<file path="src/rtl/cache_pkg.sv">
// Shared definitions for the cache memory-side stage: bus/line geometry,
// FSM state encoding and line-address helper.
package cache_pkg;

    localparam int ADDR_W           = 32;
    localparam int LINE_W           = 512;
    localparam int WORD_W           = 32;
    localparam int BEATS            = LINE_W / WORD_W;
    localparam int LINE_OFFSET_BITS = 6;
    localparam int CNT_W            = $clog2(BEATS);

    // Byte-offset bits inside one line; cleared to form the line base.
    localparam logic [ADDR_W-1:0] OFFSET_MASK = ADDR_W'((1 << LINE_OFFSET_BITS) - 1);

    typedef enum logic [1:0] {
        IDLE = 2'd0,
        WB   = 2'd1,
        FILL = 2'd2,
        DONE = 2'd3
    } state_t;

    // Align a byte address down to the start of its cache line.
    function automatic logic [ADDR_W-1:0] line_base(input logic [ADDR_W-1:0] addr);
        return addr & ~OFFSET_MASK;
    endfunction

endpackage

</file>
<file path="src/rtl/line_fill_ctrl_buf.sv">
// line_shift_buf: one cache line of storage with either a whole-line load
// (victim capture) or a single-word write by index (fill assembly).
// o_line_next exposes the contents as they will be after this cycle, so a
// caller can read a just-loaded line or a just-completed fill without
// waiting an extra cycle.
module line_shift_buf
    import cache_pkg::*;
(
    input  logic              clk,
    input  logic              rst,
    input  logic              i_load_line,
    input  logic [LINE_W-1:0] i_line,
    input  logic              i_word_we,
    input  logic [CNT_W-1:0]  i_word_idx,
    input  logic [WORD_W-1:0] i_word,
    output logic [LINE_W-1:0] o_line_next
);

    logic [LINE_W-1:0] r_line;

    // Next buffer contents: a whole-line load takes priority over a word write.
    always_comb begin
        // NOTE: assign the default first so every path drives the output; a missing else would infer a latch.
        o_line_next = r_line;
        if (i_load_line) begin
            o_line_next = i_line;
        end else if (i_word_we) begin
            o_line_next[i_word_idx*WORD_W +: WORD_W] = i_word;
        end
    end

    // Line storage register.
    always_ff @(posedge clk or negedge rst) begin
        // NOTE: the line store is ordinary flops, so it takes the async reset too; no stale victim or fill survives a reset.
        if (!rst) begin
            r_line <= '0;
        end else begin
            r_line <= o_line_next;
        end
    end

endmodule

</file>
<file path="src/rtl/line_fill_ctrl.sv">
// line_fill_ctrl: on a cache miss, writes back an optional dirty victim line
// and then fetches the missing line over a 32-bit req/ack word bus, 16 beats
// per line, returning the assembled line with a one-cycle valid pulse.
module line_fill_ctrl
    import cache_pkg::*;
(
    input  logic              clk,
    input  logic              rst,
    input  logic              fill_req,
    input  logic [ADDR_W-1:0] fill_addr,
    input  logic              wb_req,
    input  logic [ADDR_W-1:0] wb_addr,
    input  logic [LINE_W-1:0] wb_data,
    output logic [LINE_W-1:0] fill_data,
    output logic              fill_valid,
    output logic              wb_done,
    output logic              busy,
    output logic              mem_req,
    output logic              mem_we,
    output logic [ADDR_W-1:0] mem_addr,
    output logic [WORD_W-1:0] mem_wdata,
    input  logic [WORD_W-1:0] mem_rdata,
    input  logic              mem_ack
);

    state_t            r_state, w_nxt_state;
    logic [CNT_W-1:0]  r_cnt, w_nxt_cnt;
    logic [ADDR_W-1:0] r_cur_base, w_nxt_base;
    logic [ADDR_W-1:0] r_fill_base, w_nxt_fill_base;
    logic              w_beat_done, w_last;
    logic              w_load_wb, w_fill_we;
    logic              w_wb_finish, w_fill_finish;
    logic              w_nxt_active;
    logic [LINE_W-1:0] w_wb_line, w_fill_line;
    logic [WORD_W-1:0] w_wb_word;

    // A beat completes only when a request is outstanding; stray acks are ignored.
    assign w_beat_done  = mem_req && mem_ack;
    assign w_last       = (r_cnt == CNT_W'(BEATS - 1));
    assign w_nxt_active = (w_nxt_state == WB) || (w_nxt_state == FILL);
    assign busy         = (r_state != IDLE);

    // Victim line captured in IDLE, serialised word by word during WB.
    line_shift_buf u_wb_buf (
        .clk         (clk),
        .rst         (rst),
        .i_load_line (w_load_wb),
        .i_line      (wb_data),
        .i_word_we   (1'b0),
        .i_word_idx  (w_nxt_cnt),
        .i_word      ('0),
        .o_line_next (w_wb_line)
    );

    // Word presented on the bus for the beat that starts next cycle.
    assign w_wb_word = w_wb_line[w_nxt_cnt*WORD_W +: WORD_W];

    // Fill line assembled from read beats in beat order.
    line_shift_buf u_fill_buf (
        .clk         (clk),
        .rst         (rst),
        .i_load_line (1'b0),
        .i_line      ('0),
        .i_word_we   (w_fill_we),
        .i_word_idx  (r_cnt),
        .i_word      (mem_rdata),
        .o_line_next (w_fill_line)
    );

    // Next-state, beat counter and line-base selection.
    always_comb begin
        w_nxt_state     = r_state;
        w_nxt_cnt       = r_cnt;
        w_nxt_base      = r_cur_base;
        w_nxt_fill_base = r_fill_base;
        w_load_wb       = 1'b0;
        w_fill_we       = 1'b0;
        w_wb_finish     = 1'b0;
        w_fill_finish   = 1'b0;
        case (r_state)
            IDLE: begin
                if (wb_req) begin
                    w_nxt_state     = WB;
                    w_nxt_cnt       = '0;
                    w_nxt_base      = line_base(wb_addr);
                    w_nxt_fill_base = line_base(fill_addr);
                    w_load_wb       = 1'b1;
                end else if (fill_req) begin
                    w_nxt_state     = FILL;
                    w_nxt_cnt       = '0;
                    w_nxt_base      = line_base(fill_addr);
                    w_nxt_fill_base = line_base(fill_addr);
                end
            end
            WB: begin
                if (w_beat_done) begin
                    if (w_last) begin
                        w_nxt_state = FILL;
                        w_nxt_cnt   = '0;
                        w_nxt_base  = r_fill_base;
                        w_wb_finish = 1'b1;
                    end else begin
                        w_nxt_cnt = r_cnt + 1'b1;
                    end
                end
            end
            FILL: begin
                if (w_beat_done) begin
                    w_fill_we = 1'b1;
                    if (w_last) begin
                        w_nxt_state   = DONE;
                        w_nxt_cnt     = '0;
                        w_fill_finish = 1'b1;
                    end else begin
                        w_nxt_cnt = r_cnt + 1'b1;
                    end
                end
            end
            DONE:    w_nxt_state = IDLE;
            default: w_nxt_state = IDLE;
        endcase
    end

    // State, counter and latched line bases.
    always_ff @(posedge clk or negedge rst) begin
        // NOTE: sequential state uses non-blocking assignments so every register samples the pre-edge values.
        if (!rst) begin
            r_state     <= IDLE;
            r_cnt       <= '0;
            r_cur_base  <= '0;
            r_fill_base <= '0;
        end else begin
            r_state     <= w_nxt_state;
            r_cnt       <= w_nxt_cnt;
            r_cur_base  <= w_nxt_base;
            r_fill_base <= w_nxt_fill_base;
        end
    end

    // Registered bus and completion outputs, computed from the next beat.
    always_ff @(posedge clk or negedge rst) begin
        if (!rst) begin
            mem_req    <= 1'b0;
            mem_we     <= 1'b0;
            mem_addr   <= '0;
            mem_wdata  <= '0;
            wb_done    <= 1'b0;
            fill_valid <= 1'b0;
            fill_data  <= '0;
        end else begin
            mem_req    <= w_nxt_active;
            mem_we     <= (w_nxt_state == WB);
            mem_addr   <= w_nxt_active ? (w_nxt_base | ADDR_W'({w_nxt_cnt, 2'b00})) : '0;
            mem_wdata  <= (w_nxt_state == WB) ? w_wb_word : '0;
            wb_done    <= w_wb_finish;
            fill_valid <= w_fill_finish;
            if (w_fill_finish) begin
                fill_data <= w_fill_line;
            end
        end
    end

endmodule

</file>
<file path="config.mk">
export PLATFORM = asap7
export DESIGN_NAME = line_fill_ctrl
export DESIGN_NICKNAME = d
export VERILOG_FILES = /design/src/rtl/cache_pkg.sv /design/src/rtl/line_fill_ctrl_buf.sv /design/src/rtl/line_fill_ctrl.sv
export SDC_FILE = /design/constraint.sdc
export NUM_CORES = 2
export LEC_CHECK = 0
export BUFFER_PORTS_ARGS = -buffer_cell BUFx2_ASAP7_75t_R
export CAP_MARGIN = 20
export CORE_UTILIZATION = 58
export CORNER = BC
export CTS_CLUSTER_DIAMETER = 8
export DETAILED_ROUTE_END_ITERATION = 8
export PLACE_DENSITY_LB_ADDON = 0.15
export SYNTH_ARGS = -nofsm -noshare
export SYNTH_HDL_FRONTEND = slang
export SYNTH_SLANG_ARGS = --single-unit
</file>
<file path="constraint.sdc">
# times in ps, capacitances in fF
create_clock -name clk -period 315 [get_ports clk]
set_input_delay 47.25 -clock clk [delete_from_list [all_inputs] [get_ports clk]]
set_output_delay 47.25 -clock clk [all_outputs]
set_load 3 [all_outputs]
</file>
<file path="asap7_excerpts/config.mk">
# Some lines of asap7/config.mk
# A value set with ?= is a default, which the design's own settings replace.
export DONT_USE_CELLS          = *x1p*_ASAP7* *xp*_ASAP7*
export DONT_USE_CELLS          += SDF* ICG*
export IO_PLACER_H             ?= M4
export IO_PLACER_V             ?= M5
export PLACE_DENSITY ?= 0.60
export MIN_ROUTING_LAYER       ?= M2
export MIN_CLK_ROUTING_LAYER   ?= M4
export MAX_ROUTING_LAYER       ?= M7
</file>
<file path="asap7_excerpts/tech.lef">
# Some lines of asap7/lef/asap7_tech_1x_201209.lef
LAYER M2
  TYPE ROUTING ;
  DIRECTION HORIZONTAL ;
  WIDTH 0.018 ;
  PITCH 0.045 0.036 ;
END M2
LAYER M3
  TYPE ROUTING ;
  DIRECTION VERTICAL ;
  PITCH 0.036 ;
  WIDTH 0.018 ;
END M3
LAYER M4
  TYPE ROUTING ;
  DIRECTION HORIZONTAL ;
  PITCH 0.048 ;
  WIDTH 0.024 ;
END M4
LAYER M5
  TYPE ROUTING ;
  DIRECTION VERTICAL ;
  PITCH 0.048 ;
  WIDTH 0.024 ;
END M5
LAYER M6
  TYPE ROUTING ;
  DIRECTION HORIZONTAL ;
  PITCH 0.064 ;
  WIDTH 0.032 ;
END M6
LAYER M7
  TYPE ROUTING ;
  DIRECTION VERTICAL ;
  PITCH 0.064 ;
  WIDTH 0.032 ;
  TYPE ROUTING ;
  DIRECTION VERTICAL ;
END M7
# Some lines of asap7/lef/asap7sc7p5t_28_R_1x_220121a.lef
SITE asap7sc7p5t
  CLASS CORE ;
  SIZE 0.054 BY 0.270 ;
END asap7sc7p5t
</file>
<file path="asap7_excerpts/setRC.tcl">
# Some lines of asap7/setRC.tcl
# kohm/um and fF/um, for estimates until the routed wires are extracted.
set_layer_rc -layer M2 -resistance 4.62311E-02 -capacitance 1.84542E-01
set_layer_rc -layer M3 -resistance 3.63251E-02 -capacitance 1.53955E-01
set_layer_rc -layer M4 -resistance 2.03083E-02 -capacitance 1.89434E-01
set_layer_rc -layer M5 -resistance 1.93005E-02 -capacitance 1.71593E-01
set_layer_rc -layer M6 -resistance 1.18619E-02 -capacitance 1.76146E-01
set_layer_rc -layer M7 -resistance 1.25311E-02 -capacitance 1.47030E-01
set_wire_rc -signal -resistance 3.23151E-02 -capacitance 1.73323E-01
set_wire_rc -clock -resistance 5.13971E-02 -capacitance 1.44549E-01
</file>
<file path="asap7_excerpts/cells.lib">
/* An excerpt, not the whole library; the values are those that the flow read. It holds, for a
   selection of cell families, the type with the most total area after synthesis. Some cells of the
   worst setup path after synthesis are included. Some of that path's arcs have their delay table,
   with only the index points near the path's slews and loads. Where several tables fit an arc's
   edges, the slowest sets its delay; tables that set no delay on this path are left out. Units and
   nominal conditions, the same in each file, are given once. Other cells, attributes and tables are
   omitted. */
/* asap7/lib/NLDM/asap7sc7p5t_AO_RVT_FF_nldm_211120.lib.gz */
library (asap7sc7p5t_AO_RVT_FF_nldm_211120) {
  delay_model : table_lookup;
  capacitive_load_unit (1,ff);
  leakage_power_unit : "1pW";
  time_unit : "1ps";
  voltage_unit : "1V";
  nom_temperature : 0;
  nom_voltage : 0.77;
  operating_conditions (PVT_0P77V_0C) {
    process : 1;
    temperature : 0;
    voltage : 0.77;
  }
  lu_table_template (delay_template_7x7_x1) {
    variable_1 : input_net_transition;
    variable_2 : total_output_net_capacitance;
  }
  cell (AO222x2_ASAP7_75t_R) {
    area : 0.17496;
    pin (Y) {
      direction : output;
      function : "(A1 * A2) + (B1 * B2) + (C1 * C2)";
      timing () {
        related_pin : "B1";
        timing_sense : positive_unate;
        timing_type : combinational;
        when : "(A1 * !A2 * B2 * !C1 * !C2)";
        cell_rise (delay_template_7x7_x1) {
          index_1 ("5, 10");
          index_2 ("1.44, 2.88");
          values ( \
            "19.0273, 21.7958", \
            "20.4051, 23.1771" \
          );
        }
      }
    }
    pin (A1) {
      direction : input;
      capacitance : 0.612009;
    }
    pin (A2) {
      direction : input;
      capacitance : 0.577875;
    }
    pin (B1) {
      direction : input;
      capacitance : 0.608173;
    }
    pin (B2) {
      direction : input;
      capacitance : 0.561761;
    }
    pin (C1) {
      direction : input;
      capacitance : 0.652363;
    }
    pin (C2) {
      direction : input;
      capacitance : 0.609353;
    }
  }
}
/* asap7/lib/NLDM/asap7sc7p5t_INVBUF_RVT_FF_nldm_220122.lib.gz */
library (asap7sc7p5t_INVBUF_RVT_FF_nldm_211120) {
  lu_table_template (delay_template_7x7_x1) {
    variable_1 : input_net_transition;
    variable_2 : total_output_net_capacitance;
  }
  cell (BUFx6f_ASAP7_75t_R) {
    area : 0.1458;
    pin (Y) {
      direction : output;
      function : "A";
      timing () {
        related_pin : "A";
        timing_sense : positive_unate;
        timing_type : combinational;
        cell_fall (delay_template_7x7_x1) {
          index_1 ("10, 20");
          index_2 ("5.76, 11.52");
          values ( \
            "14.9841, 17.745", \
            "18.0847, 20.795" \
          );
        }
      }
    }
    pin (A) {
      direction : input;
      capacitance : 1.33316;
    }
  }
}
/* asap7/lib/NLDM/asap7sc7p5t_OA_RVT_FF_nldm_211120.lib.gz */
library (asap7sc7p5t_OA_RVT_FF_nldm_211120) {
  cell (OA21x2_ASAP7_75t_R) {
    area : 0.10206;
    leakage_power () {
      value : 118.393;
    }
    pin (Y) {
      direction : output;
      function : "(A1 * B) + (A2 * B)";
    }
    pin (A1) {
      direction : input;
      capacitance : 0.618357;
    }
    pin (A2) {
      direction : input;
      capacitance : 0.64849;
    }
    pin (B) {
      direction : input;
      capacitance : 0.636321;
    }
  }
}
/* asap7/lib/NLDM/asap7sc7p5t_SIMPLE_RVT_FF_nldm_211120.lib.gz */
library (asap7sc7p5t_SIMPLE_RVT_FF_nldm_250407) {
  lu_table_template (delay_template_7x7) {
    variable_1 : input_net_transition;
    variable_2 : total_output_net_capacitance;
  }
  cell (NAND2x1_ASAP7_75t_R) {
    area : 0.08748;
    cell_leakage_power : 73.0228;
    leakage_power () {
      value : 73.0228;
    }
    pin (Y) {
      direction : output;
      function : "(!A) + (!B)";
    }
    pin (A) {
      direction : input;
      capacitance : 1.07898;
    }
    pin (B) {
      direction : input;
      capacitance : 1.08055;
    }
  }
  cell (NAND3x2_ASAP7_75t_R) {
    area : 0.2916;
    pin (Y) {
      direction : output;
      function : "(!A) + (!B) + (!C)";
      timing () {
        related_pin : "B";
        timing_sense : negative_unate;
        timing_type : combinational;
        cell_rise (delay_template_7x7) {
          index_1 ("20, 40, 80");
          index_2 ("2.88, 5.76");
          values ( \
            "16.4455, 20.5428", \
            "21.7182, 26.8286", \
            "29.4715, 36.1475" \
          );
        }
      }
    }
    pin (A) {
      direction : input;
      capacitance : 2.8911;
    }
    pin (B) {
      direction : input;
      capacitance : 2.82094;
    }
    pin (C) {
      direction : input;
      capacitance : 2.6173;
    }
  }
  cell (XNOR2x1_ASAP7_75t_R) {
    area : 0.17496;
    pin (Y) {
      direction : output;
      function : "(A * B) + (!A * !B)";
      timing () {
        related_pin : "A";
        timing_sense : positive_unate;
        timing_type : combinational;
        when : "B";
        cell_fall (delay_template_7x7) {
          index_1 ("10, 20");
          index_2 ("2.88, 5.76, 11.52");
          values ( \
            "19.1849, 24.8991, 36.2777", \
            "21.9076, 27.699, 39.0877" \
          );
        }
      }
    }
    pin (A) {
      direction : input;
      capacitance : 1.68122;
    }
    pin (B) {
      direction : input;
      capacitance : 1.69924;
    }
  }
}
/* asap7/lib/NLDM/asap7sc7p5t_SEQ_RVT_FF_nldm_220123.lib */
library (asap7sc7p5t_SEQ_RVT_FF_nldm_220123) {
  lu_table_template (delay_template_7x7) {
    variable_1 : input_net_transition;
    variable_2 : total_output_net_capacitance;
  }
  cell (DFFASRHQNx1_ASAP7_75t_R) {
    area : 0.37908;
    leakage_power () {
      value : 190.671;
    }
    pin (QN) {
      direction : output;
      function : "IQN";
      timing () {
        related_pin : "CLK";
        timing_sense : non_unate;
        timing_type : rising_edge;
        cell_fall (delay_template_7x7) {
          index_1 ("5, 10, 20");
          index_2 ("0.72, 1.44");
          values ( \
            "36.5224, 40.4407", \
            "38.0546, 41.9779", \
            "40.8568, 44.7739" \
          );
        }
      }
    }
    pin (CLK) {
      direction : input;
      capacitance : 0.503152;
    }
    pin (D) {
      direction : input;
      capacitance : 0.623429;
    }
    pin (RESETN) {
      direction : input;
      capacitance : 0.802909;
    }
    pin (SETN) {
      direction : input;
      capacitance : 1.16446;
    }
    ff (IQN,IQNN) {
      clear : "!SETN";
      clocked_on : "CLK";
      next_state : "!D";
      preset : "!RESETN";
    }
  }
}
</file>
== Cells and area after synthesis, for the excerpt's cell types ==
Instances and area
  DFFASRHQNx1: number 1636, area 620.175 um^2
  NAND2x1: number 1357, area 118.710 um^2
  OA21x2: number 1088, area 111.041 um^2
  AO222x2: number 58, area 10.148 um^2
  BUFx6f: number 2, area 0.292 um^2
  NAND3x2: number 1, area 0.292 um^2
  XNOR2x1: number 1, area 0.175 um^2
  types not in the excerpt (32): number 2720, area 210.871 um^2
  total: number 6863, area 1071.703 um^2

== Worst setup path after synthesis, arc by arc ==
No wires, ideal clock.
Launch
  path kind: register to register
  launch clock arrival: 0.0 ps
Arc by arc
  DFFASRHQNx1: timing arc CLK to QN, edge in and out rise to fall, input slew 0.0 ps, fanout 1, output load 1.33 fF, cell delay 38.3 ps
  BUFx6f: timing arc A to Y, edge in and out fall to fall, input slew 18.3 ps, fanout 10, output load 9.48 fF, cell delay 19.3 ps
  XNOR2x1: timing arc A to Y, edge in and out fall to fall, input slew 11.7 ps, fanout 3, output load 3.19 fF, cell delay 20.3 ps
  OR4x1: timing arc D to Y, edge in and out fall to fall, input slew 19.6 ps, fanout 1, output load 2.73 fF, cell delay 34.8 ps
  NAND3x2: timing arc B to Y, edge in and out fall to rise, input slew 20.3 ps, fanout 5, output load 4.27 fF, cell delay 18.5 ps
  BUFx2: timing arc A to Y, edge in and out rise to rise, input slew 23.3 ps, fanout 10, output load 5.77 fF, cell delay 24.1 ps
  BUFx2: timing arc A to Y, edge in and out rise to rise, input slew 20.3 ps, fanout 10, output load 8.82 fF, cell delay 27.7 ps
  BUFx2: timing arc A to Y, edge in and out rise to rise, input slew 29.1 ps, fanout 10, output load 6.34 fF, cell delay 26.0 ps
  AO21x1: timing arc A2 to Y, edge in and out rise to rise, input slew 22.1 ps, fanout 1, output load 0.63 fF, cell delay 15.9 ps
  AO21x1: timing arc A2 to Y, edge in and out rise to rise, input slew 7.7 ps, fanout 1, output load 0.60 fF, cell delay 12.8 ps
  AO222x2: timing arc B1 to Y, edge in and out rise to rise, input slew 7.4 ps, fanout 1, output load 0.62 fF, cell delay 18.1 ps
At the end point
  arrival time: 255.8 ps
  required time: 300.2 ps
  setup slack: 44.4 ps

==> results.py <==
metrics = {
    "placement": {
        "gp_congestion": 0.626,
        "placed_area_mm2": 0.00123,
        "place.port_buffers": 1181,
        "pre_cts_ws_ps": 3.90,
        "hpwl_um": 22600,
        "numPlacedInstances": 9831,
    },
    "run_status": {
        "violations": "negative setup slack",
        "run_status": "complete, but fails checks",
    },
    "sta": {
        "worstMarginPinSlew_ps": 229,
        "finalHoldViolations": 0,
        "rsz0062_at_grt": "yes",
        "max-slew-margin-rel": 0.285,
        "period_minus_slack_ps": 338,
        "timing.final.ws_setup_ps": -22.7,
        "clock_skew_ps": 12.4,
        "drv_slew": 0,
        "finalSetupViolations": 13,
        "finalCritPeriodShare": 1.07,
        "timing.fmax_mhz": 2960,
    },
    "global_route": {
        "grt_pass1_wl_um": 51200,
        "grt_start_max_net_pins": 86,
        "grt_pass1_vias": 81619,
        "grtUsageTotal": 0.207,
        "grt_overflow": 0,
    },
    "power": {
        "pwr_density_cell_mw_per_mm2": 24400,
        "sequentialPowerShare": 0.319,
        "power_frac_comb": 0.428,
        "power.switching_uw": 12700,
        "vdd_drop_max_mv": 12.7,
        "leakage_uw": 0.777,
        "pwr-share-clk": 0.252,
        "switching_share": 0.359,
        "p_int_uw": 22700,
    },
    "yosys": {
        "synth.avg_cell_area_um2": 0.156,
        "postSynthCellCount": 6863,
        "synth.distinct_cells": 39,
        "yosysSeqAreaShare": 0.579,
        "async_flop_share": 1.00,
        "synth_area_mm2": 0.00107,
        "synth-seq-cells": 1636,
        "yosys_warnings": 1,
        "synthFlopType": "DFFASRHQNx1",
    },
    "worst_setup_path": {
        "critical_path_class": "reg2reg",
        "slowest_stage": "DFFASRHQNx1",
        "crit_fanout": 66,
        "worst-path-buf-inv": 2,
        "crit_top_cell": "BUFx6f",
        "path_cells": "BUFx6f, NOR2x1, OR4x1, AO211x2, BUFx6f, OR2x2, OA33x2, OA211x2, AO222x2",
        "critPathCaptureType": "register",
        "max_stage_delay_ps": 48,
        "cp-start-kind": "register",
        "required_ps": 393,
        "cp.arrival_ps": 416,
        "cp_top_family": "compound AO/OA/AOI/OAI gates",
    },
    "die": {
        "core.rowCount": 158,
        "fp.dieW_um": 45.0,
        "start_util": 0.585,
        "die_h_um": 45.0,
        "fp.coreArea_mm2": 0.00183,
        "die_area_mm2": 0.00202,
        "top_level_ports": 1194,
    },
    "layout": {
        "layout.cells.non_filler": 12003,
        "fill_cells": 6857,
        "fin_nets": 12120,
        "layout_commonest_cell": "BUFx2",
        "drive_gt1_frac": 0.470,
        "final_cell_mix": "3136 x BUFx2, 1636 x DFFASRHQNx1, 1636 x TIEHIx1",
        "final_area_mm2": 0.00145,
        "area_growth_pct": 35.6,
        "diodes": 0,
    },
    "clock_tree": {
        "cts_sinks": 1636,
        "root_buffer": "BUFx16f",
        "numCtsBuffers": 113,
        "path_clk_slew_ps": 17,
        "insertion_delay_ps": 91,
        "cts.path.max_buffers": 3,
        "cts-htree-levels": 3,
        "cts_tree": "done",
    },
    "worst_hold_path": {
        "min_path_type": "in2reg",
    },
    "detailed_routing": {
        "first_pass_iters": 6,
        "drt-vias-per-instance": 7.78,
        "num_vias": 93418,
        "wirelength_um": 37500,
        "ant_nets": 0,
        "drc": 0,
        "wl_m4_um": 7390,
        "m3_length_um": 17900,
        "drt-wirelength-per-cell_um": 3.13,
        "drtIter0Drc": 3410,
        "wl_m2_um": 8940,
    },
    "job": {
        "maxCapViolCount": 0,
    },
}
cell type report:
cell class              count  area [µm²]  area share
clock buffers             127        51.0      0.0351
clock inverters            88        23.2      0.0160
inverters                 650        28.6      0.0197
multi-input cells        4048         385       0.265
flip-flops and latches   1636         620       0.427
well taps                 396        11.5     0.00794
tie cells                1636        71.6      0.0492
repair buffers           3422         262       0.180
Yosys cell counts (2+ instances only):
cell | number | area (µm²)
OA21x2 | 1088 | 111
INVx1 | 647 | 28.3
AO33x2 | 60 | 8.75
OA211x2 | 5 | 0.583
AND5x1 | 4 | 0.467
AOI21x1 | 63 | 7.35
BUFx3 | 28 | 2.45
AND3x1 | 154 | 13.5
NAND2x1 | 1357 | 119
AO21x1 | 485 | 42.4
OA33x2 | 2 | 0.292
AND2x2 | 466 | 40.8
OAI21x1 | 34 | 3.97
AO222x2 | 58 | 10.1
NOR2x1 | 107 | 9.36
DFFASRHQNx1 | 1636 | 620
BUFx2 | 496 | 36.2
AO32x1 | 26 | 3.03
BUFx6f | 2 | 0.292
OR5x1 | 3 | 0.350
OR2x2 | 103 | 9.01
OR4x1 | 11 | 1.12
NAND3x1 | 2 | 0.321
OR3x1 | 10 | 0.875
BUFx4f | 2 | 0.233
power by group through the flow:
stage                     Combinational [µW]  Sequential, µW  Clock, µW
after floorplan                         9910           11200          0
after global placement                 11900           11300          0
after detailed placement               12000           11300          0
after CTS                              14000           11200       8820
after global routing                   15300           11300       9110
final                                  15200           11300       8930
per-stage QoR:
step / util / hold WS, ps / setup TNS (ps) / power [µW]
6_report: 0.794 / 8.42 / -83.3 / 35400
3_3_place_gp: 0.674 / 38.0 / 0 / 23200
4_1_cts: 0.793 / 0.00651 / -0.394 / 34000
5_1_grt: 0.794 / 5.62 / -103 / 35800
3_5_place_dp: 0.674 / 37.8 / 0 / 23400
2_1_floorplan: - / 30.3 / 0 / 21100
worst reg2reg max path: cells and delay by family (launching register included):
family / cells / stage delay [ps]
simple gates: 3 / 133
compound gates: 4 / 110
flops: 1 / 48
buf+inv: 2 / 39
cells by family after synthesis:
| logic type | count (synthesis) | synth area share |
|---|---|---|
| and+or+nand+nor | 2221 | 0.182 |
| AOI/OAI and AO/OA | 1824 | 0.176 |
| DFF | 1636 | 0.579 |
| buffers and inverters | 1178 | 0.0631 |
| xor gates and xnor gates | 3 | 0.000476 |
| other | 1 | 0.0000408 |
path summary, 6_finish.rpt:
path                                       startpoint                                to  slack, ps  cells after the start
min                                      mem_rdata[1]  u_fill_buf.r_line[257]$_DFF_PN0_          8                      2
max in group asynchronous                         rst        fill_data[364]$_DFFE_PN0P_        152                      4
max reg2reg                      r_state[1]$_DFF_PN0_           mem_wdata[16]$_DFF_PN0_        -23                      9
min in group asynchronous                         rst  u_fill_buf.r_line[186]$_DFF_PN0_         23                      3
min reg2reg                fill_data[482]$_DFFE_PN0P_        fill_data[482]$_DFFE_PN0P_         38                      1
max                              r_state[1]$_DFF_PN0_           mem_wdata[16]$_DFF_PN0_        -23                      9
state kept, by name, indices dropped and copies added, names as in the netlist:
signal	count
fill_data	512
u_wb_buf.r_line	512
u_fill_buf.r_line	480
mem_addr	32
mem_wdata	32
r_cur_base	32
r_fill_base	26
r_cnt	4
r_state	2
fill_valid	1
mem_req	1
mem_we	1
wb_done	1
repair_timing:
item / CTS / global route
endpoints found under the hold margin: 904 / 0
pin swaps: 0 / 8
setup buffers: 0 / 5
hold buffers: 1952 / 0
endpoints found under the setup margin: 5 / 46
resized for setup: 3 / 38
metal layers:
layer  vias up  GRT usage  part of all wire
M3       12843      0.415              0.48
M6          30    0.00170            0.0031
M1       29612          -                 -
M5         125     0.0903             0.083
M2       48597      0.426              0.24
M4        2211     0.0948              0.20
M7           -    0.00304            0.0025
Note: power is estimated with default switching activity, not from simulation.
